### config.mk
export PLATFORM = ihp-sg13g2
export DESIGN_NAME = fetch_unit_flat
export DESIGN_NICKNAME = d
export VERILOG_FILES = /design/src/rtl/fetch_pkg.sv /design/src/rtl/fetch_unit_if.sv /design/src/rtl/fetch_fifo.sv /design/src/rtl/fetch_unit.sv /design/src/flat_wrapper.sv
export SDC_FILE = /design/constraint.sdc
export NUM_CORES = 1
export LEC_CHECK = 0
export BUFFER_PORTS_ARGS = -buffer_cell sg13g2_buf_2
export CAP_MARGIN = 0
export CORE_MARGIN = 20
export CORE_UTILIZATION = 40
export DETAILED_ROUTE_END_ITERATION = 16
export HOLD_SLACK_MARGIN = 0.12
export PLACE_DENSITY = 0.61
export SLEW_MARGIN = 30
export SYNTH_ARGS = -nofsm -noshare
export SYNTH_HDL_FRONTEND = slang
export SYNTH_SLANG_ARGS = --single-unit
export TNS_END_PERCENT = 5
### constraint.sdc
create_clock -name clk -period 2.96 [get_ports clk]
set_clock_uncertainty 0.15 [all_clocks]
set_input_delay 0.444 -clock clk [delete_from_list [all_inputs] [get_ports clk]]
set_output_delay 0.444 -clock clk [all_outputs]
set_load 0.01 [all_outputs]
### src/rtl/fetch_pkg.sv
// Shared types and constants for the instruction fetch stage.
//   fetch_state_e : fetch control states (IDLE, BUSY, DROP)
//   fetch_entry_t : instruction-buffer entry (instruction word + its address)
//   WORD_BYTES    : fetch stride in bytes
//   PC_AHEAD      : architectural R15 offset from the fetch address
package fetch_pkg;

    localparam int unsigned ADDR_W     = 32;
    localparam int unsigned DATA_W     = 32;
    localparam int unsigned WORD_BYTES = 4;
    localparam int unsigned PC_AHEAD   = 8;

    // Clears the byte-offset bits of a redirect target.
    localparam logic [ADDR_W-1:0] WORD_MASK = 32'hFFFF_FFFC;

    typedef enum logic [1:0] {
        IDLE = 2'd0,
        BUSY = 2'd1,
        DROP = 2'd2
    } fetch_state_e;

    typedef struct packed {
        logic [DATA_W-1:0] instr;
        logic [ADDR_W-1:0] pc;
    } fetch_entry_t;

endpackage

### src/rtl/fetch_unit_if.sv
// Bus bundle of the fetch stage: instruction-memory port, execute redirect,
// decode-side instruction stream and the register-bank PC write port.
//   master : the fetch unit
//   slave  : memory / execute / decode / register bank side
interface fetch_unit_if;
    logic        imem_req;
    logic [31:0] imem_addr;
    logic        imem_ack;
    logic [31:0] imem_rdata;

    logic        branch_valid;
    logic [31:0] branch_target;

    logic        instr_valid;
    logic [31:0] instr;
    logic [31:0] instr_pc;
    logic        instr_ready;

    logic [31:0] pc_write;
    logic        pc_w;

    modport master (
        output imem_req, imem_addr, instr_valid, instr, instr_pc, pc_write, pc_w,
        input  imem_ack, imem_rdata, branch_valid, branch_target, instr_ready
    );

    modport slave (
        input  imem_req, imem_addr, instr_valid, instr, instr_pc, pc_write, pc_w,
        output imem_ack, imem_rdata, branch_valid, branch_target, instr_ready
    );
endinterface

### src/rtl/fetch_fifo.sv
// DEPTH-entry synchronous instruction buffer.
//   clk, rst   : clock, synchronous active-high reset
//   push/data  : write an entry at the tail
//   pop        : drop the head entry
//   flush      : empty the buffer; overrides push and pop
//   head/valid : current head entry and its valid flag
//   count      : number of stored entries
module fetch_fifo
    import fetch_pkg::*;
#(
    parameter int unsigned DEPTH = 2
) (
    input  logic                         clk,
    input  logic                         rst,
    input  logic                         push,
    input  fetch_entry_t                 push_data,
    input  logic                         pop,
    input  logic                         flush,
    output fetch_entry_t                 head,
    output logic                         valid,
    output logic [$clog2(DEPTH+1)-1:0]   count
);
    localparam int unsigned PTR_W = (DEPTH > 1) ? $clog2(DEPTH) : 1;
    localparam int unsigned CNT_W = $clog2(DEPTH + 1);

    fetch_entry_t      mem [DEPTH];
    logic [PTR_W-1:0]  rd_ptr;
    logic [PTR_W-1:0]  wr_ptr;
    logic [CNT_W-1:0]  count_q;
    logic              do_push;
    logic              do_pop;

    // A full buffer still accepts a push when the head leaves in the same cycle.
    assign do_pop  = pop && (count_q != '0);
    assign do_push = push && ((count_q != CNT_W'(DEPTH)) || do_pop);

    // Storage and pointers; power-of-two DEPTH lets the pointers wrap naturally.
    always_ff @(posedge clk) begin
        if (rst) begin
            rd_ptr  <= '0;
            wr_ptr  <= '0;
            count_q <= '0;
            for (int i = 0; i < int'(DEPTH); i++) begin
                mem[i] <= '0;
            end
        end else if (flush) begin
            rd_ptr  <= '0;
            wr_ptr  <= '0;
            count_q <= '0;
        end else begin
            if (do_push) begin
                mem[wr_ptr] <= push_data;
                wr_ptr      <= wr_ptr + PTR_W'(1);
            end
            if (do_pop) begin
                rd_ptr <= rd_ptr + PTR_W'(1);
            end
            count_q <= count_q + CNT_W'(do_push) - CNT_W'(do_pop);
        end
    end

    assign head  = mem[rd_ptr];
    assign valid = (count_q != '0);
    assign count = count_q;

endmodule

### src/rtl/fetch_unit.sv
// Instruction fetch stage: owns the fetch PC, issues one word fetch at a time
// on the req/ack memory port, buffers returned words for decode, publishes
// R15 (fetch address + 8) to the register bank and follows execute redirects.
//   clk, rst : clock, synchronous active-high reset
//   bus      : fetch_unit_if.master (imem_*, branch_*, instr_*, pc_write, pc_w)
module fetch_unit
    import fetch_pkg::*;
#(
    parameter logic [31:0] RESET_VECTOR = 32'h0000_0000,
    parameter int unsigned DEPTH        = 2
) (
    input  logic         clk,
    input  logic         rst,
    fetch_unit_if.master bus
);
    localparam int unsigned CNT_W = $clog2(DEPTH + 1);
    localparam int unsigned OCC_W = CNT_W + 1;
    localparam logic [OCC_W-1:0] DEPTH_OCC = OCC_W'(DEPTH);

    fetch_state_e      state_q, state_d;
    logic [ADDR_W-1:0] fetch_pc_q, fetch_pc_d;
    logic              req_q, req_d;
    logic [ADDR_W-1:0] addr_q, addr_d;
    logic              pc_w_q, pc_w_d;
    logic [ADDR_W-1:0] pc_write_q, pc_write_d;

    logic              push;
    logic              pop;
    logic              flush;
    fetch_entry_t      push_entry;
    fetch_entry_t      head;
    logic              fifo_valid;
    logic [CNT_W-1:0]  count;
    logic [OCC_W-1:0]  occ_after_pop;

    fetch_fifo #(.DEPTH(DEPTH)) u_fifo (
        .clk       (clk),
        .rst       (rst),
        .push      (push),
        .push_data (push_entry),
        .pop       (pop),
        .flush     (flush),
        .head      (head),
        .valid     (fifo_valid),
        .count     (count)
    );

    assign push_entry    = '{instr: bus.imem_rdata, pc: addr_q};
    // Occupancy once this cycle's pop is taken; the slot it frees is reusable now.
    assign occ_after_pop = OCC_W'(count) - OCC_W'(pop);

    // Next-state and datapath control; a redirect outranks everything but reset.
    always_comb begin
        state_d    = state_q;
        fetch_pc_d = fetch_pc_q;
        addr_d     = addr_q;
        pc_w_d     = 1'b0;
        pc_write_d = pc_write_q;
        push       = 1'b0;
        flush      = 1'b0;
        pop        = fifo_valid && bus.instr_ready && !bus.branch_valid;

        if (bus.branch_valid) begin
            flush      = 1'b1;
            fetch_pc_d = bus.branch_target & WORD_MASK;
            unique case (state_q)
                IDLE:       state_d = IDLE;
                // An acked request is finished; otherwise its data must be dropped.
                BUSY, DROP: state_d = bus.imem_ack ? IDLE : DROP;
                default:    state_d = IDLE;
            endcase
        end else begin
            unique case (state_q)
                IDLE: begin
                    if (occ_after_pop < DEPTH_OCC) begin
                        state_d = BUSY;
                        addr_d  = fetch_pc_q;
                    end
                end
                BUSY: begin
                    if (bus.imem_ack) begin
                        push       = 1'b1;
                        fetch_pc_d = addr_q + ADDR_W'(WORD_BYTES);
                        pc_w_d     = 1'b1;
                        pc_write_d = addr_q + ADDR_W'(PC_AHEAD);
                        // Issue back-to-back only if the new entry still leaves a slot.
                        if ((occ_after_pop + OCC_W'(1)) < DEPTH_OCC) begin
                            state_d = BUSY;
                            addr_d  = addr_q + ADDR_W'(WORD_BYTES);
                        end else begin
                            state_d = IDLE;
                        end
                    end
                end
                DROP: begin
                    if (bus.imem_ack) begin
                        state_d = IDLE;
                    end
                end
                default: state_d = IDLE;
            endcase
        end

        req_d = (state_d != IDLE);
    end

    // State and output registers.
    always_ff @(posedge clk) begin
        if (rst) begin
            state_q    <= IDLE;
            fetch_pc_q <= RESET_VECTOR;
            req_q      <= 1'b0;
            addr_q     <= RESET_VECTOR;
            pc_w_q     <= 1'b0;
            pc_write_q <= '0;
        end else begin
            state_q    <= state_d;
            fetch_pc_q <= fetch_pc_d;
            req_q      <= req_d;
            addr_q     <= addr_d;
            pc_w_q     <= pc_w_d;
            pc_write_q <= pc_write_d;
        end
    end

    assign bus.imem_req    = req_q;
    assign bus.imem_addr   = addr_q;
    assign bus.instr_valid = fifo_valid;
    assign bus.instr       = head.instr;
    assign bus.instr_pc    = head.pc;
    assign bus.pc_w        = pc_w_q;
    assign bus.pc_write    = pc_write_q;

endmodule

### src/flat_wrapper.sv
// flat-port wrapper written by rule: the top's interface ports become plain ports
module fetch_unit_flat import fetch_pkg::*;
#(
    parameter logic [31:0] RESET_VECTOR = 32'h0000_0000,
    parameter int unsigned DEPTH        = 2
)
  (clk, rst, bus_imem_req, bus_imem_addr, bus_instr_valid, bus_instr, bus_instr_pc, bus_pc_write, bus_pc_w, bus_imem_ack, bus_imem_rdata, bus_branch_valid, bus_branch_target, bus_instr_ready);
  fetch_unit_if bus_i ();
  input  logic clk;
  input  logic rst;
  output wire logic [$bits(bus_i.imem_req)-1:0] bus_imem_req;
  output wire logic [$bits(bus_i.imem_addr)-1:0] bus_imem_addr;
  output wire logic [$bits(bus_i.instr_valid)-1:0] bus_instr_valid;
  output wire logic [$bits(bus_i.instr)-1:0] bus_instr;
  output wire logic [$bits(bus_i.instr_pc)-1:0] bus_instr_pc;
  output wire logic [$bits(bus_i.pc_write)-1:0] bus_pc_write;
  output wire logic [$bits(bus_i.pc_w)-1:0] bus_pc_w;
  input wire logic [$bits(bus_i.imem_ack)-1:0] bus_imem_ack;
  input wire logic [$bits(bus_i.imem_rdata)-1:0] bus_imem_rdata;
  input wire logic [$bits(bus_i.branch_valid)-1:0] bus_branch_valid;
  input wire logic [$bits(bus_i.branch_target)-1:0] bus_branch_target;
  input wire logic [$bits(bus_i.instr_ready)-1:0] bus_instr_ready;
  assign bus_imem_req = bus_i.imem_req;
  assign bus_imem_addr = bus_i.imem_addr;
  assign bus_instr_valid = bus_i.instr_valid;
  assign bus_instr = bus_i.instr;
  assign bus_instr_pc = bus_i.instr_pc;
  assign bus_pc_write = bus_i.pc_write;
  assign bus_pc_w = bus_i.pc_w;
  assign bus_i.imem_ack = bus_imem_ack;
  assign bus_i.imem_rdata = bus_imem_rdata;
  assign bus_i.branch_valid = bus_branch_valid;
  assign bus_i.branch_target = bus_branch_target;
  assign bus_i.instr_ready = bus_instr_ready;
  fetch_unit #(.RESET_VECTOR(RESET_VECTOR), .DEPTH(DEPTH)) u_core (.clk(clk), .rst(rst), .bus(bus_i));
endmodule
### ihp-sg13g2_excerpts/config.mk
# Excerpt of ihp-sg13g2/config.mk
# The design's config.mk overrides what is set with ?=.
export DONT_USE_CELLS += \
sg13g2_lgcp_1 \
sg13g2_sighold \
sg13g2_slgcp_1 \
sg13g2_dfrbp_2
export CORE_MARGIN ?= 17.5
export PLACE_DENSITY ?= 0.65
export MIN_ROUTING_LAYER    ?= Metal2
export MAX_ROUTING_LAYER    ?= Metal5
### ihp-sg13g2_excerpts/tech.lef
# Excerpt of ihp-sg13g2/lef/sg13g2_tech.lef
LAYER Metal1
  TYPE ROUTING ;
  DIRECTION HORIZONTAL ;
  PITCH 0.42 ;
  WIDTH 0.16 ;
END Metal1
LAYER Metal2
  TYPE ROUTING ;
  DIRECTION VERTICAL ;
  PITCH 0.48 ;
  WIDTH 0.20 ;
END Metal2
LAYER Metal3
  TYPE ROUTING ;
  DIRECTION HORIZONTAL ;
  PITCH 0.42 ;
  WIDTH 0.20 ;
END Metal3
LAYER Metal4
  TYPE ROUTING ;
  DIRECTION VERTICAL ;
  PITCH 0.48 ;
  WIDTH 0.20 ;
END Metal4
LAYER Metal5
  TYPE ROUTING ;
  DIRECTION HORIZONTAL ;
  PITCH 0.42 ;
  WIDTH 0.20 ;
END Metal5
# Excerpt of ihp-sg13g2/lef/sg13g2_stdcell.lef
SITE CoreSite
  CLASS CORE ;
  SIZE 0.48 BY 3.78 ;
END CoreSite
### ihp-sg13g2_excerpts/setRC.tcl
# Excerpt of ihp-sg13g2/setRC.tcl
# Resistance in kohm and capacitance in pF, per um of wire. Final timing uses extracted values instead.
set_layer_rc -layer Metal2 -resistance 2.53519E-03 -capacitance 1.69121E-04
set_layer_rc -layer Metal3 -resistance 1.54329E-03 -capacitance 1.82832E-04
set_layer_rc -layer Metal4 -resistance 6.31424E-04 -capacitance 1.66454E-04
set_layer_rc -layer Metal5 -resistance 6.84051E-04 -capacitance 8.57431E-05
set_wire_rc -signal -resistance 2.07259E-03 -capacitance 1.73072E-04
set_wire_rc -clock -resistance 2.48603E-03 -capacitance 1.44812E-04
### ihp-sg13g2_excerpts/cells.lib
/* Excerpt of the cell library that the flow read, with its values unchanged. It holds, for a
   selection of cell families, the type with the most instances after synthesis of run 1. Some cells
   of the worst setup path after synthesis of run 1 are included. Some of that path's arcs have
   their delay table, with only the index points near the path's slews and loads. The other tables
   are samples, cut to their first index points. Everything else is left out. */
/* ihp-sg13g2/lib/sg13g2_stdcell_typ_1p20V_25C.lib */
library (sg13g2_stdcell_typ_1p20V_25C) {
  delay_model : table_lookup;
  capacitive_load_unit (1,pf);
  leakage_power_unit : "1pW";
  time_unit : "1ns";
  voltage_unit : "1V";
  input_threshold_pct_fall : 50;
  input_threshold_pct_rise : 50;
  nom_temperature : 25;
  nom_voltage : 1.2;
  output_threshold_pct_fall : 50;
  output_threshold_pct_rise : 50;
  slew_lower_threshold_pct_fall : 20;
  slew_lower_threshold_pct_rise : 20;
  slew_upper_threshold_pct_fall : 80;
  slew_upper_threshold_pct_rise : 80;
  operating_conditions (sg13g2_stdcell_typ_1p20V_25C) {
    process : 1;
    temperature : 25;
    voltage : 1.2;
  }
  lu_table_template (TIMING_DELAY_7x7ds1) {
    variable_1 : input_net_transition;
    variable_2 : total_output_net_capacitance;
  }
  power_lut_template (passive_POWER_7x1ds1) {
    variable_1 : input_transition_time;
  }
  cell (sg13g2_a22oi_1) {
    area : 10.8486;
    cell_leakage_power : 138.865;
    pin (Y) {
      direction : "output";
      function : "!((A1*A2)+(B1*B2))";
      max_capacitance : 0.3;
    }
    pin (A1) {
      direction : "input";
      capacitance : 0.00310361;
    }
    pin (A2) {
      direction : "input";
      capacitance : 0.00309569;
    }
    pin (B1) {
      direction : "input";
      capacitance : 0.00303787;
    }
    pin (B2) {
      direction : "input";
      capacitance : 0.00301539;
    }
  }
  cell (sg13g2_and3_1) {
    area : 12.7008;
    pin (X) {
      direction : "output";
      function : "(A*B*C)";
      max_capacitance : 0.3;
      timing () {
        related_pin : "B";
        timing_sense : positive_unate;
        timing_type : combinational;
        cell_rise (TIMING_DELAY_7x7ds1) {
          index_1 ("0.0186, 0.0966");
          index_2 ("0.001, 0.0234");
          values ( \
            "0.0991048, 0.174572", \
            "0.129781, 0.205969" \
          );
        }
      }
    }
    pin (A) {
      direction : "input";
      capacitance : 0.00253572;
    }
    pin (B) {
      direction : "input";
      capacitance : 0.00251441;
    }
    pin (C) {
      direction : "input";
      capacitance : 0.00252248;
    }
  }
  cell (sg13g2_buf_8) {
    area : 23.5872;
    pin (X) {
      direction : "output";
      function : "A";
      max_capacitance : 2.4;
      timing () {
        related_pin : "A";
        timing_sense : positive_unate;
        timing_type : combinational;
        cell_rise (TIMING_DELAY_7x7ds1) {
          index_1 ("0.0186, 0.0966, 0.174");
          index_2 ("0.001, 0.1872");
          values ( \
            "0.0558704, 0.128711", \
            "0.0936785, 0.167695", \
            "0.118276, 0.194256" \
          );
        }
      }
    }
    pin (A) {
      direction : "input";
      capacitance : 0.00856578;
    }
  }
  cell (sg13g2_dfrbpq_1) {
    area : 48.9888;
    cell_leakage_power : 510.516;
    pin (Q) {
      direction : "output";
      function : "IQ";
      max_capacitance : 0.3;
    }
    pin (CLK) {
      direction : "input";
      capacitance : 0.00276968;
      internal_power () {
        rise_power (passive_POWER_7x1ds1) {
          index_1 ("0.0186, 0.0966");
          values ( \
            "0.0110468, 0.0106605" \
          );
        }
      }
    }
    pin (D) {
      direction : "input";
      capacitance : 0.00141962;
    }
    pin (RESET_B) {
      direction : "input";
      capacitance : 0.00508666;
    }
    ff (IQ,IQN) {
      clear : "RESET_B'";
      clocked_on : "CLK";
      next_state : "D";
    }
  }
  cell (sg13g2_inv_1) {
    area : 5.4432;
    pin (Y) {
      direction : "output";
      function : "!(A)";
      max_capacitance : 0.3;
      timing () {
        related_pin : "A";
        timing_sense : negative_unate;
        timing_type : combinational;
        cell_rise (TIMING_DELAY_7x7ds1) {
          index_1 ("0.0186, 0.0966");
          index_2 ("0.001, 0.0234, 0.039");
          values ( \
            "0.0205647, 0.0848969, 0.128137", \
            "0.0398334, 0.127379, 0.172342" \
          );
        }
      }
    }
    pin (A) {
      direction : "input";
      capacitance : 0.00286745;
    }
  }
  cell (sg13g2_nand2_1) {
    area : 7.2576;
    cell_leakage_power : 81.2456;
    pin (Y) {
      direction : "output";
      function : "!(A*B)";
      max_capacitance : 0.3;
    }
    pin (A) {
      direction : "input";
      capacitance : 0.00288593;
    }
    pin (B) {
      direction : "input";
      capacitance : 0.00297812;
    }
  }
  cell (sg13g2_nand2b_1) {
    area : 9.072;
    pin (Y) {
      direction : "output";
      function : "!(!A_N*B)";
      max_capacitance : 0.3;
      timing () {
        related_pin : "B";
        timing_sense : negative_unate;
        timing_type : combinational;
        cell_fall (TIMING_DELAY_7x7ds1) {
          index_1 ("0.0186, 0.0966");
          index_2 ("0.001, 0.0234, 0.039");
          values ( \
            "0.0378554, 0.132506, 0.196462", \
            "0.0611691, 0.167966, 0.232847" \
          );
        }
      }
    }
    pin (A_N) {
      direction : "input";
      capacitance : 0.00224218;
    }
    pin (B) {
      direction : "input";
      capacitance : 0.00302537;
    }
  }
  cell (sg13g2_nor2_2) {
    area : 10.8864;
    pin (Y) {
      direction : "output";
      function : "!(A+B)";
      max_capacitance : 0.3;
      timing () {
        related_pin : "A";
        timing_sense : negative_unate;
        timing_type : combinational;
        cell_rise (TIMING_DELAY_7x7ds1) {
          index_1 ("0.0186, 0.0966");
          index_2 ("0.001, 0.0234");
          values ( \
            "0.0393946, 0.106203", \
            "0.0627281, 0.136898" \
          );
        }
      }
    }
    pin (A) {
      direction : "input";
      capacitance : 0.00580332;
    }
    pin (B) {
      direction : "input";
      capacitance : 0.00560432;
    }
  }
  cell (sg13g2_o21ai_1) {
    area : 9.072;
    cell_leakage_power : 126.64;
    pin (Y) {
      direction : "output";
      function : "!((A1+A2)*B1)";
      max_capacitance : 0.3;
      timing () {
        related_pin : "A1";
        timing_sense : negative_unate;
        timing_type : combinational;
        cell_fall (TIMING_DELAY_7x7ds1) {
          index_1 ("0.0186, 0.0966");
          index_2 ("0.001, 0.0234, 0.039");
          values ( \
            "0.0463427, 0.141384, 0.206096", \
            "0.0732122, 0.176555, 0.241735" \
          );
        }
      }
    }
    pin (A1) {
      direction : "input";
      capacitance : 0.00337155;
    }
    pin (A2) {
      direction : "input";
      capacitance : 0.0033406;
    }
    pin (B1) {
      direction : "input";
      capacitance : 0.00320963;
    }
  }
}
After elaboration in Yosys (flattened, before gate mapping)
Memories as Yosys holds them, arrays and structs flattened. A register that Yosys moved wholly into a read port is not among the register bits.
Cells that the tools add are included.
{"block": "totals", "word_cells": 78, "regBits": 104, "ramBits": 128, "mem_count": 1, "output_inout_bits": 131, "inputBits": 69}
{"memory": "u_core.u_fifo.mem", "words": 2, "word_bits": 64, "rd": 1, "rd_ports_with_merged_regs": 1, "wr": 2, "line": "fetch_fifo.sv:26", "rtl": "fetch_entry_t mem [DEPTH];"}
{"block": "op_classes", "bitwise_logic": 1, "mux": 30, "add_sub_neg": 8, "reduce_logical": 20, "eq_ne": 6, "magnitude_cmp": 2}
{"op": "2-to-1 mux 32 bit", "count": 6}
{"op": "2-to-1 mux 64 bit", "count": 1}
{"op": "case mux 32 bit (2 select lines)", "count": 1}
{"op": "OR reduction 64 bit", "count": 1}
{"op": "adder 32 x 3 -> 32 bit, second input constant", "count": 1}
{"op": "adder 32 x 4 -> 32 bit, second input constant", "count": 1}
{"op": "2-to-1 mux 1 bit", "count": 15}
{"op": "2-to-1 mux 2 bit", "count": 6}
{"op": "nonzero test 2 bit", "count": 5}
{"op": "< comparator 3 x 2 -> 1 bit, second input constant", "count": 2}
{"op": "case mux 2 bit (3 select lines)", "count": 1}
{"op": "OR reduction 2 bit", "count": 3}
{"op": "AND reduction 5 bit", "count": 1}
{"op": "logical AND 1 bit", "count": 4}
{"op": "!= test 2 x 1 -> 1 bit, second input constant", "count": 2}
{"op": "!= test 2 bit, second input constant", "count": 2}
{"op": "AND reduction 2 bit", "count": 2}
{"op": "adder 3 x 1 -> 3 bit, second input constant", "count": 1}
{"op": "AND reduction 3 bit", "count": 1}
{"op": "subtractor 2 x 1 -> 3 bit", "count": 1}
{"op": "adder 1 bit, second input constant", "count": 2}
{"op": "adder 2 x 1 -> 2 bit", "count": 1}
{"op": "== test 2 x 1 -> 1 bit, second input constant", "count": 1}
{"op": "== test 2 bit, second input constant", "count": 1}
{"op": "other kinds (5)", "count": 5}

Logic depth before layout (Yosys ltp)
Gate-level depths: netlist of run 1.
{"block": "logic_depth", "ltp_word": 12, "ltp_mapped": 11, "mapped_depth_nobuf": 6}

By module
A second synthesis of run 1 with hierarchy kept.
{"block": "unflattened", "cells_unflattened": 1318, "area_unflattened_um2": 23611.1}
{"mod": "fetch_fifo", "seq_area_each_um2": 6515.5, "area_each_um2": 12082.1, "cells_each": 517, "n_inst": 1}
{"mod": "fetch_unit", "seq_area_each_um2": 4898.9, "area_each_um2": 11529.0, "cells_each": 801, "n_inst": 1}

Least setup slack after synthesis of run 1
Ideal clock, no wire load.
{"block": "synth_timing", "path_type": "input port to flip-flop", "from": "input port bus_branch_valid", "to": "memory u_core.u_fifo.mem[1][23] (netlist bit)", "path_stages": 10, "setup_ps": 122, "t_required_ps": 2688, "setup_slack_ps": 1373, "arrival_ps": 1315, "path_buffers": 5, "cell_sequence": "buf_2 nor2_2 nand2b_1 buf_4 inv_1 and3_1 buf_2 buf_8 buf_4 o21ai_1"}
{"item": "start: declaration", "line": "flat_wrapper.sv:20", "rtl": "input wire logic [$bits(bus_i.branch_valid)-1:0] bus_branch_valid;"}
{"item": "end: declaration", "line": "fetch_fifo.sv:26"}

Cells and area after synthesis of run 1, for the excerpt's cell types
{"cell": "dfrbpq_1", "count": 233, "area_um2": 11414.4}
{"cell": "nand2_1", "count": 196, "area_um2": 1422.5}
{"cell": "o21ai_1", "count": 147, "area_um2": 1333.6}
{"cell": "a22oi_1", "count": 109, "area_um2": 1182.5}
{"cell": "inv_1", "count": 90, "area_um2": 489.9}
{"cell": "buf_8", "count": 19, "area_um2": 448.2}
{"cell": "nand2b_1", "count": 15, "area_um2": 136.1}
{"cell": "and3_1", "count": 10, "area_um2": 127.0}
{"cell": "nor2_2", "count": 2, "area_um2": 21.8}
{"cell": "types not in the excerpt (24)", "count": 550, "area_um2": 6012.9}
{"cell": "all cells", "count": 1371, "area_um2": 22588.8}

Slew, load and delay along the worst setup path after synthesis of run 1
Ideal clock, no wire load.
{"block": "synth_launch", "path_type": "input port to flip-flop", "input_arrival_ns": 0.4440}
{"cell": "buf_2", "pins": "A -> X", "edge_in_out": "fall -> fall", "input_slew_ns": 0.0000, "load_cap_pF": 0.0259, "cell_delay_ns": 0.0856, "out_arrival_ns": 0.5296}
{"cell": "nor2_2", "pins": "A -> Y", "edge_in_out": "fall -> rise", "input_slew_ns": 0.0513, "load_cap_pF": 0.0163, "cell_delay_ns": 0.0969, "out_arrival_ns": 0.6266}
{"cell": "nand2b_1", "pins": "B -> Y", "edge_in_out": "rise -> fall", "input_slew_ns": 0.0891, "load_cap_pF": 0.0036, "cell_delay_ns": 0.0709, "out_arrival_ns": 0.6975}
{"cell": "buf_4", "pins": "A -> X", "edge_in_out": "fall -> fall", "input_slew_ns": 0.0425, "load_cap_pF": 0.0180, "cell_delay_ns": 0.0857, "out_arrival_ns": 0.7832}
{"cell": "inv_1", "pins": "A -> Y", "edge_in_out": "fall -> rise", "input_slew_ns": 0.0295, "load_cap_pF": 0.0094, "cell_delay_ns": 0.0487, "out_arrival_ns": 0.8319}
{"cell": "and3_1", "pins": "B -> X", "edge_in_out": "rise -> rise", "input_slew_ns": 0.0478, "load_cap_pF": 0.0027, "cell_delay_ns": 0.1162, "out_arrival_ns": 0.9481}
{"cell": "buf_2", "pins": "A -> X", "edge_in_out": "rise -> rise", "input_slew_ns": 0.0316, "load_cap_pF": 0.0174, "cell_delay_ns": 0.0875, "out_arrival_ns": 1.0357}
{"cell": "buf_8", "pins": "A -> X", "edge_in_out": "rise -> rise", "input_slew_ns": 0.0473, "load_cap_pF": 0.0822, "cell_delay_ns": 0.1018, "out_arrival_ns": 1.1374}
{"cell": "buf_4", "pins": "A -> X", "edge_in_out": "rise -> rise", "input_slew_ns": 0.0546, "load_cap_pF": 0.0346, "cell_delay_ns": 0.1178, "out_arrival_ns": 1.2552}
{"cell": "o21ai_1", "pins": "A1 -> Y", "edge_in_out": "rise -> fall", "input_slew_ns": 0.0522, "load_cap_pF": 0.0014, "cell_delay_ns": 0.0598, "out_arrival_ns": 1.3150}
{"block": "synth_capture", "arrival_ns": 1.3150, "t_required_ns": 2.6877, "setup_slack_ns": 1.3727}

==> results.ini, run 1 <==
[floorplanning]
floorplan.rows = 62
tapcell.inserted = 0
initial_core_util = 0.407
chipWidth_um = 278
core_area_mm2 = 0.0556
top_level_ports = 200
die_h_um = 278
die_area_mm2 = 0.0771

[place]
port-buffer-count = 197
placed_cells = 1830
gp_congestion = 0.541
detailedPlacementHpwl_mm = 41.5

[min_path]
min_delay_path_depth = 2
hold_path.class = reg2reg

[pwr]
ir_worst_vdd_mv = 5.26
net-switching-power_w = 0.00125
power.static_leakage_nw = 1880
cellPowerDensity_mw_per_mm2 = 275
power.share.sequential = 0.578
p_total_w = 0.00757
switching_portion_of_total_power = 0.166
pwr-share-clk = 0.373
internal_power_w = 0.00632
power.combinational.fraction = 0.049

[cts]
cts_inserted_buffers = 39
ctsRootBufferMaster = sg13g2_buf_8
post_cts_resized = 0
clockBufferDepth = 3
ctsHtreeMaxLevel = 3
cts.repair_timing.setup_buffer_count = 0
cts_hold_buffers = 0
clock_slew_at_reported_path_ffs_ps = 30
clock_sinks = 233
cts_tree = done
insertion_delay_ps = 290

[route]
metal3WireLength_mm = 23.8
routedLengthmetal2_mm = 27.5
via_per_inst = 5.72
drt_pass_1_iters = 5
metal4_length_mm = 1.67
drc_errors = 0
total_via_count_in_the_routed_design = 10700
first_iter_violations = 574
detail_route.wl_per_cell_um = 28.3
antenna_violating_nets_post_route = 0
wl_mm = 53.0
routed.top_layer = Metal5

[global_route]
overflow = 0
antenna_violations_before_repair = 0
grt_pass1_vias = 11000
global_route_wire_length_before_repair_mm = 79.3
global_route.usage.total = 0.0885
maximum_number_of_pins_on_one_net_before_global_route_repair = 9

[worst_setup_path]
crit_type = reg2out
critPathRequiredTime_ps = 2370
reg2reg_setup_slack_ps = 850
timing.reg2reg.worst_path_depth = 7
timing.critical_path.from_type = register
type_of_element_capturing_the_critical_path = primary output
timing.critical_path.arrival_ps = 1630
critical_path.max_fanout = 8

[yosys]
synth.distinct_cells = 33
ys_ff_latch = 233
synthesis.instances = 1371
ys.flop_type = sg13g2_dfrbpq_1
sequential_element_share_of_the_synthesized_area = 0.505
yosys_warnings = 1
synthesis.area_mm2 = 0.0226
postSynthAreaPerCell_um2 = 16.5

[sta]
finalWorstPathRequiredPeriod_ps = 2220
max_fanout_violation_count = 0
relSlewSlack = 0.811
finalHoldViolations = 0
timing.final.crit_share = 0.750
timing.setup.tns_ps = 0
maxSlewViolCount = 0
timing_limited_maximum_frequency_mhz = 450
grt_setup_unrepaired = no
setup-violations-final = 0
worst-slew-pin-transition_ps = 473

[layout]
area_growth_syn_to_layout_pct = 21.9
design.final.nets = 1940
antennaDiodeCount = 0
final_layout_size_suffix_gt1_frac = 0.133
finish.cell_count_without_fillers = 1873
n_fill_cell = 3288

[run]
timing.max_cap.violations = 0

[outcome]
run_status = complete, no violations

[cell usage after synthesis (35+ instances only)]
library cell / count / share of area
sg13g2_buf_2: 36 / 0.014
sg13g2_nor3_1: 37 / 0.015
sg13g2_o21ai_1: 147 / 0.059
sg13g2_nand2_1: 196 / 0.063
sg13g2_nor2_1: 63 / 0.020
sg13g2_nand3_1: 35 / 0.014
sg13g2_a22oi_1: 109 / 0.052
sg13g2_mux2_1: 77 / 0.062
sg13g2_buf_1: 73 / 0.023
sg13g2_inv_1: 90 / 0.022
sg13g2_a21oi_1: 51 / 0.020
sg13g2_dfrbpq_1: 233 / 0.51
sg13g2_xnor2_1: 35 / 0.022
[metal layers]
layer / GRT usage / vias up
Metal4: 0.00347 / 6
Metal5: 0 / -
Metal1: - / 5637
Metal3: 0.143 / 214
Metal2: 0.215 / 4863
[cells in the final DEF, fill, tap and decap left out, types with 3 or more instances in the layout]
cell             Yosys  layout
sg13g2_dfrbpq_1    233     233
sg13g2_nor2_1       63      63
sg13g2_nand2_1     196     196
sg13g2_a221oi_1      6       6
sg13g2_xnor2_1      35      35
sg13g2_nor2b_1      18      18
sg13g2_or4_1         6       6
sg13g2_and4_1        5       5
sg13g2_nand4_1      22      22
sg13g2_a21oi_1      51      51
sg13g2_a21o_1        9       9
sg13g2_o21ai_1     147     147
sg13g2_inv_1        90      91
sg13g2_buf_16        0      33
sg13g2_nand2b_1     15      15
sg13g2_and3_1       10      10
sg13g2_nor4_1       13      13
sg13g2_xor2_1       13      13
sg13g2_nand3b_1      3       3
sg13g2_nand3_1      35      35
sg13g2_or2_1         7       7
sg13g2_nor3_1       37      37
sg13g2_buf_2        36     201
sg13g2_buf_8        19      10
sg13g2_tiehi         1     233
sg13g2_buf_1        73     167
sg13g2_a22oi_1     109     109
sg13g2_and2_1       21      21
sg13g2_mux2_1       77      77
[cell type report]
| class | count | area [µm²] | share of cell area |
|---|---|---|---|
| Sequential cell | 233 | 11400 | 0.414 |
| Multi-Input combinational cell | 904 | 9160 | 0.333 |
| Timing Repair Buffer | 370 | 3070 | 0.112 |
| Clock buffer | 42 | 1710 | 0.0621 |
| Tie cell | 233 | 1690 | 0.0614 |
| Inverter | 90 | 490 | 0.0178 |
| Clock inverter | 1 | 5.44 | 0.000198 |
[registers in the layout (all words and copies together) (netlist names), named ones only]
| signal | count |
|---|---|
| u_core.bus.imem_addr | 32 |
| u_core.bus.imem_req | 1 |
| u_core.bus.pc_w | 1 |
| u_core.bus.pc_write | 32 |
| u_core.fetch_pc_q | 32 |
| u_core.state_q | 2 |
| u_core.u_fifo.count | 2 |
| u_core.u_fifo.mem | 128 |
| u_core.u_fifo.rd_ptr | 1 |
| u_core.u_fifo.wr_ptr | 1 |
[power groups by stage]
stage          Combinational, W  Clock (W)  Sequential (W)
2_1_floorplan          0.000229          0         0.00440
3_3_place_gp           0.000362          0         0.00441
3_5_place_dp           0.000365          0         0.00441
4_1_cts                0.000366    0.00285         0.00438
5_1_grt                0.000413    0.00296         0.00438
6_report               0.000368    0.00282         0.00438
[final timing paths]
check	from	end
max reg2reg	u_core.bus.imem_addr[3]	u_core.bus.pc_write[26]
min	u_core.u_fifo.mem[1][53]	u_core.u_fifo.mem[1][53]
max	register	bus_instr[7]
min reg2reg	u_core.u_fifo.mem[1][53]	u_core.u_fifo.mem[1][53]
[critical path, stage by stage, from the launching register on]
cell             delay, ps
sg13g2_dfrbpq_1        420
sg13g2_buf_1           310
sg13g2_buf_1           280
sg13g2_mux2_1          220
sg13g2_buf_2           100
[cell families (layout without fill, tap and decap cells)]
| family | Yosys count | count (layout) | synth area share |
|---|---|---|---|
| compound gates | 322 | 322 | 0.141 |
| buf+inv | 233 | 503 | 0.0891 |
| simple gates | 457 | 457 | 0.172 |
| flops | 233 | 233 | 0.505 |
| other cells | 1 | 233 | 0.000321 |
| xor+xnor | 48 | 48 | 0.0308 |
| mux | 77 | 77 | 0.0618 |
[metrics by stage]
step,worst slack (ps),util,hold slack [ps],area [µm²]
final,740,0.496,139,27500
after global routing,556,0.496,132,27500
after CTS,641,0.496,128,27500
after detailed placement,719,0.465,135,25800
after global placement,751,0.465,131,25800
after floorplan,1370,-,122,24300
(Power assumes the default switching activity.)
==> run 2, diff against run 1 <==
clock period = 2.15 ns   (was 2.96 ns; I/O delays follow)
==> results.ini, run 2 (same netlist as run 1, synthesis figures left out) <==
[layout]
design.final.nets = 2018  ; +4.0%
area_growth_syn_to_layout_pct = 27.1
multiInputGateArea_mm2 = 0.00916  ; about the same
top_register = u_core.u_fifo.mem
largest_register_ffs = 128  ; unchanged
final_layout_size_suffix_gt1_frac = 0.142  ; +0.00902
n_fill_cell = 3195  ; -2.8%
layout.core_utilization = 0.517  ; +0.0210
antennaDiodeCount = 0  ; unchanged
footprint_of_the_flip_flops_and_latches_mm2 = 0.0114  ; unchanged
commonest_cells_after_routing_fill_and_taps_aside = sg13g2_dfrbpq_1, sg13g2_tiehi, sg13g2_buf_2, sg13g2_nand2_1, sg13g2_buf_1

[floorplanning]
floorplan.rows = 62  ; unchanged
top_level_ports = 200  ; unchanged
tapcell.inserted = 0  ; unchanged
initial_core_util = 0.407  ; unchanged
die_h_um = 278  ; unchanged
chipWidth_um = 278  ; unchanged
core_area_mm2 = 0.0556  ; unchanged
die_area_mm2 = 0.0771  ; unchanged

[min_path]
hold_path.class = reg2reg

[global_route]
overflow = 0  ; unchanged
global_route.usage.total = 0.0905  ; +0.00196
maximum_number_of_pins_on_one_net_before_global_route_repair = 9  ; unchanged
global_route_wire_length_before_repair_mm = 81.3  ; +2.6%
antenna_violations_before_repair = 0  ; unchanged
grt_pass1_vias = 11400  ; +4.0%

[sta]
grt_setup_unrepaired = no
setup-violations-final = 0  ; unchanged
worst-slew-pin-transition_ps = 409  ; -64.3 ps
maxSlewViolCount = 0  ; unchanged
timing_limited_maximum_frequency_mhz = 499
finalHoldViolations = 0  ; unchanged
relSlewSlack = 0.837  ; +0.0256
max_fanout_violation_count = 0  ; unchanged
timing.final.crit_share = 0.932
finalWorstPathRequiredPeriod_ps = 2000
timing.setup.tns_ps = 0  ; unchanged

[run]
timing.max_cap.violations = 0  ; unchanged

[pwr]
power.static_leakage_nw = 1840  ; -2.3%
ir_worst_vdd_mv = 11.1  ; +110%
internal_power_w = 0.00876  ; +39%
power.share.sequential = 0.574  ; -0.004
pwr-share-clk = 0.369  ; -0.004
cellPowerDensity_mw_per_mm2 = 365  ; +33%
net-switching-power_w = 0.00173  ; +38%
switching_portion_of_total_power = 0.165  ; -0.000779
power.combinational.fraction = 0.056  ; +0.007

[place]
gp_congestion = 0.541  ; about the same
port-buffer-count = 197  ; unchanged
detailedPlacementHpwl_mm = 41.9  ; +0.90%

[cts]
clockBufferDepth = 3  ; unchanged
cts.repair_timing.setup_buffer_count = 0  ; unchanged
clock_slew_at_reported_path_ffs_ps = 30  ; about the same
cts_tree = done
insertion_delay_ps = 300  ; about the same
clock_sinks = 233  ; unchanged
ctsHtreeMaxLevel = 3  ; unchanged
ctsRootBufferMaster = sg13g2_buf_8
cts_inserted_buffers = 39  ; unchanged

[route]
antenna_violating_nets_post_route = 0  ; unchanged
drt_pass_1_iters = 5  ; unchanged
total_via_count_in_the_routed_design = 11000  ; +2.6%
wl_mm = 54.1  ; +2.1%
detail_route.wl_per_cell_um = 27.7  ; -2.0%
first_iter_violations = 507  ; -12%
drc_errors = 0  ; unchanged
via_per_inst = 5.64  ; -1.5%

[worst_setup_path]
worst_path_largest_cell_delay_ps = 350  ; -70 ps
type_of_element_capturing_the_critical_path = register
timing.critical_path.from_type = input pin
reg2reg_setup_slack_ps = 350  ; -500 ps
cpMaxStageDelayCell = sg13g2_dlygate4sd3_1
crit_type = in2reg
timing.critical_path.arrival_ps = 2010  ; +380 ps
path_common_cell = sg13g2_buf_1
worstPathCellList = dlygate4sd3_1, buf_2, nand3b_1, buf_1, nor2_1, buf_1, buf_1, buf_1, o21ai_1, a21oi_1
critical_path.max_fanout = 8  ; unchanged
critPathRequiredTime_ps = 2160  ; -210 ps

[outcome]
run_status = complete, no violations

[run 2: cell types whose count changed in the layout (fill, tap and decap cells not counted), sizes merged]
cell         previous run  this run
buf                   412       434
dlygate4sd3             0        56
[run 2: area by class of cell]
cell class	instances	share of cell area
flip-flops and latches	233	0.398
multi-input cells	904	0.319
clock buffers	42	0.0595
repair buffers	448	0.147
tie cells	233	0.0589
inverters	90	0.0171
clock inverters	1	0.000190
[run 2: per-stage QoR]
| stage | power (W) | worst slack, ps | instances | instance area, µm² | hold slack [ps] |
|---|---|---|---|---|---|
| after floorplan | 0.00638 | 656 | 1603 | 24300 | 122 |
| after global placement | 0.00659 | 170 | 1852 | 26100 | 131 |
| after detailed placement | 0.00659 | 134 | 1852 | 26100 | 136 |
| after CTS | 0.0105 | 74.7 | 1951 | 28700 | 127 |
| after global routing | 0.0108 | 3.63 | 1951 | 28700 | 126 |
| final | 0.0105 | 147 | 1951 | 28700 | 140 |
[run 2: power by group through the flow]
stage	Clock (W)	Sequential [W]	Combinational, W
finish	0.00388	0.00603	0.000590
global route	0.00408	0.00603	0.000651
CTS	0.00392	0.00603	0.000582
detailed placement	0	0.00607	0.000517
global placement	0	0.00607	0.000512
floorplan	0	0.00606	0.000315
[run 2: what timing repair did]
action | 4_1_cts | 5_1_grt
hold buffers | 56 | 0
setup endpoints to repair | 0 | 14
resized for setup | 0 | 1
hold endpoints to repair | 87 | 0
[run 2: path summary, 6_finish.rpt]
| check | depth (start not counted) | from | to |
|---|---|---|---|
| max reg2reg | 8 | u_core.bus.imem_addr[4] | u_core.fetch_pc_q[28] |
| min | 2 | u_core.u_fifo.mem[1][18] | u_core.u_fifo.mem[1][18] |
| max | 10 | bus_imem_ack | u_core.bus.pc_write[12] |
| min reg2reg | 2 | u_core.u_fifo.mem[1][18] | u_core.u_fifo.mem[1][18] |
[run 2: worst max-delay path: cells and delay by family]
family	cells	cell delay [ps]
AND/OR/NAND/NOR	2	260
buffers and inverters	6	1250
AO/OA/AOI/OAI	2	160
[run 2: routing by layer]
metal / share of wire / vias up / global-route usage / routed length (µm)
Metal5: 0.00011 / - / 0 / 6
Metal4: 0.030 / 2 / 0.00101 / 1640
Metal3: 0.45 / 249 / 0.147 / 24300
Metal2: 0.52 / 4966 / 0.222 / 28100
Metal1: - / 5787 / - / -
==> run 3, diff against run 2 <==
CELL_PAD_IN_SITES_DETAIL_PLACEMENT = 0   (was default)
CELL_PAD_IN_SITES_GLOBAL_PLACEMENT = 2   (was default)
CORE_UTILIZATION = 38   (was 40)
PLACE_DENSITY = 0.83   (was 0.61)
RECOVER_POWER = 50   (was default)
==> results.ini, run 3 (same netlist as run 1, synthesis figures left out) <==
[floorplanning]
initial_core_util = 0.390  ; -0.0167
floorplan.rows = 63  ; +1.6%
top_level_ports = 200  ; unchanged
tapcell.inserted = 0  ; unchanged
core_area_mm2 = 0.0580  ; +4.3%
die_area_mm2 = 0.0806  ; +4.5%
die_h_um = 284  ; +2.2%
chipWidth_um = 284  ; +2.2%

[pwr]
p_total_w = 0.0105  ; about the same
power.static_leakage_nw = 1980  ; +7.7%
power.share.sequential = 0.574  ; about the same
power.combinational.fraction = 0.055  ; about the same
cellPowerDensity_mw_per_mm2 = 368  ; +0.73%
ir_worst_vdd_mv = 29.5  ; +170%
internal_power_w = 0.00875  ; -0.14%
pwr-share-clk = 0.371  ; +0.002
switching_portion_of_total_power = 0.166  ; +0.00110
net-switching-power_w = 0.00174  ; +0.66%

[cts]
cts_tree = done
insertion_delay_ps = 300  ; about the same
clock_sinks = 233  ; unchanged
ctsRootBufferMaster = sg13g2_buf_8
clock_slew_at_reported_path_ffs_ps = 30  ; about the same
clockBufferDepth = 3  ; unchanged
cts_inserted_buffers = 39  ; unchanged
cts.repair_timing.setup_buffer_count = 0  ; unchanged
ctsHtreeMaxLevel = 3  ; unchanged
post_cts_resized = 0  ; unchanged
cts_hold_buffers = 56  ; unchanged

[worst_setup_path]
cpMaxStageDelayCell = sg13g2_dlygate4sd3_1
critical_path.max_fanout = 8  ; unchanged
type_of_element_capturing_the_critical_path = register
critical-path-top-delay-family = buffers and inverters
critPathRequiredTime_ps = 2180  ; +20 ps
worstPathCellList = dlygate4sd3_1, buf_2, nand3b_1, nand2b_1, inv_1, and2_1, buf_2, buf_1, a22oi_1, inv_1
crit_type = in2reg
critPathBufInv = 6  ; unchanged
worst_path_largest_cell_delay_ps = 350  ; about the same
timing.critical_path.arrival_ps = 2060  ; +50 ps
timing.critical_path.from_type = input pin

[sta]
max_fanout_violation_count = 0  ; unchanged
timing_limited_maximum_frequency_mhz = 491  ; -1.7%
grt_setup_unrepaired = no
timing.setup.tns_ps = 0  ; unchanged
relSlewSlack = 0.732  ; -0.105
setup-violations-final = 0  ; unchanged
finalWorstPathRequiredPeriod_ps = 2040  ; +34.2 ps
worst-slew-pin-transition_ps = 672  ; +264 ps
maxSlewViolCount = 0  ; unchanged
timing.final.crit_share = 0.948  ; +0.0159
finalHoldViolations = 0  ; unchanged

[global_route]
maximum_number_of_pins_on_one_net_before_global_route_repair = 9  ; unchanged
overflow = 0  ; unchanged
antenna_violations_before_repair = 0  ; unchanged
global_route.usage.total = 0.0877  ; -0.00271
grt_pass1_vias = 11500  ; +0.36%
global_route_wire_length_before_repair_mm = 82.2  ; +1.2%

[route]
via_per_inst = 5.55  ; -1.7%
total_via_count_in_the_routed_design = 10800  ; -1.8%
antenna_violating_nets_post_route = 0  ; unchanged
wl_mm = 54.4  ; +0.67%
detail_route.wl_per_cell_um = 27.9  ; +0.83%
first_iter_violations = 418  ; -18%
drc_errors = 0  ; unchanged
drt_pass_1_iters = 4  ; -1

[layout]
top_register = u_core.u_fifo.mem
antennaDiodeCount = 0  ; unchanged
final_common_cell = sg13g2_buf_1
finish.cell_count_without_fillers = 1948  ; -0.15%
design.final.nets = 2015  ; -0.15%
final_layout_size_suffix_gt1_frac = 0.0919  ; -0.0506
commonest_cells_after_routing_fill_and_taps_aside = sg13g2_buf_1, sg13g2_dfrbpq_1, sg13g2_tiehi, sg13g2_nand2_1, sg13g2_o21ai_1
largest_register_ffs = 128  ; unchanged
area_growth_syn_to_layout_pct = 26.1

[place]
gp_congestion = 0.527  ; -2.6%
port-buffer-count = 197  ; unchanged
detailedPlacementHpwl_mm = 42.5  ; +1.6%
placed_cells = 1849  ; -0.16%

[run]
timing.max_cap.violations = 0  ; unchanged

[outcome]
run_status = complete, no violations

[min_path]
hold_path.class = reg2reg

[run 3: cell types whose count changed in the layout (fill, tap and decap cells not counted), sizes merged]
cell  change
buf       -3
[run 3: through the flow]
| stage | utilization | instance area (µm²) | hold slack [ps] | setup WS [ps] |
|---|---|---|---|---|
| finish | 0.492 | 28500 | 139 | 113 |
| global route | 0.492 | 28500 | 140 | 13.0 |
| CTS | 0.495 | 28700 | 134 | 96.8 |
| detailed placement | 0.449 | 26000 | 136 | 157 |
| global placement | 0.449 | 26000 | 132 | 199 |
| floorplan | - | 24300 | 122 | 656 |
[run 3: worst paths after layout]
kind	start	endpoint	slack, ps	cells past startpoint
worst max-delay path	bus_imem_ack	u_core.u_fifo.mem[0][52]	110	10
worst min-delay path	u_core.u_fifo.mem[1][26]	u_core.u_fifo.mem[1][26]	140	2
worst max register to register	u_core.bus.imem_addr[4]	u_core.bus.pc_write[31]	160	7
worst min register to register	u_core.u_fifo.mem[1][26]	u_core.u_fifo.mem[1][26]	140	2
[run 3: metal layers]
| metal | vias to the layer above | global-route usage | routed length, µm |
|---|---|---|---|
| Metal4 | 0 | 0.000214 | 688 |
| Metal1 | 5787 | - | - |
| Metal5 | - | 0 | 0 |
| Metal2 | 4894 | 0.212 | 28800 |
| Metal3 | 122 | 0.145 | 25000 |
[run 3: area by class of cell]
cell class              instances  area, µm²
inverters                      90        490
tie cells                     233       1690
repair buffers                445       4050
fillers                      3468      29500
flip-flops and latches        233      11400
clock inverters                 1       5.44
clock buffers                  42       1710
multi-input cells             904       9140
[run 3: tightest hold or removal path: stages (launching register included)]
cell,delay [ps]
sg13g2_dfrbpq_1,170
sg13g2_nand2_1,40
sg13g2_o21ai_1,50
[run 3: power groups by stage]
| stage | Sequential (W) | Combinational [W] | Clock [W] |
|---|---|---|---|
| finish | 0.00603 | 0.000573 | 0.00389 |
| global route | 0.00603 | 0.000641 | 0.00408 |
| CTS | 0.00603 | 0.000581 | 0.00394 |
| detailed placement | 0.00607 | 0.000516 | 0 |
| global placement | 0.00607 | 0.000514 | 0 |
| floorplan | 0.00606 | 0.000315 | 0 |
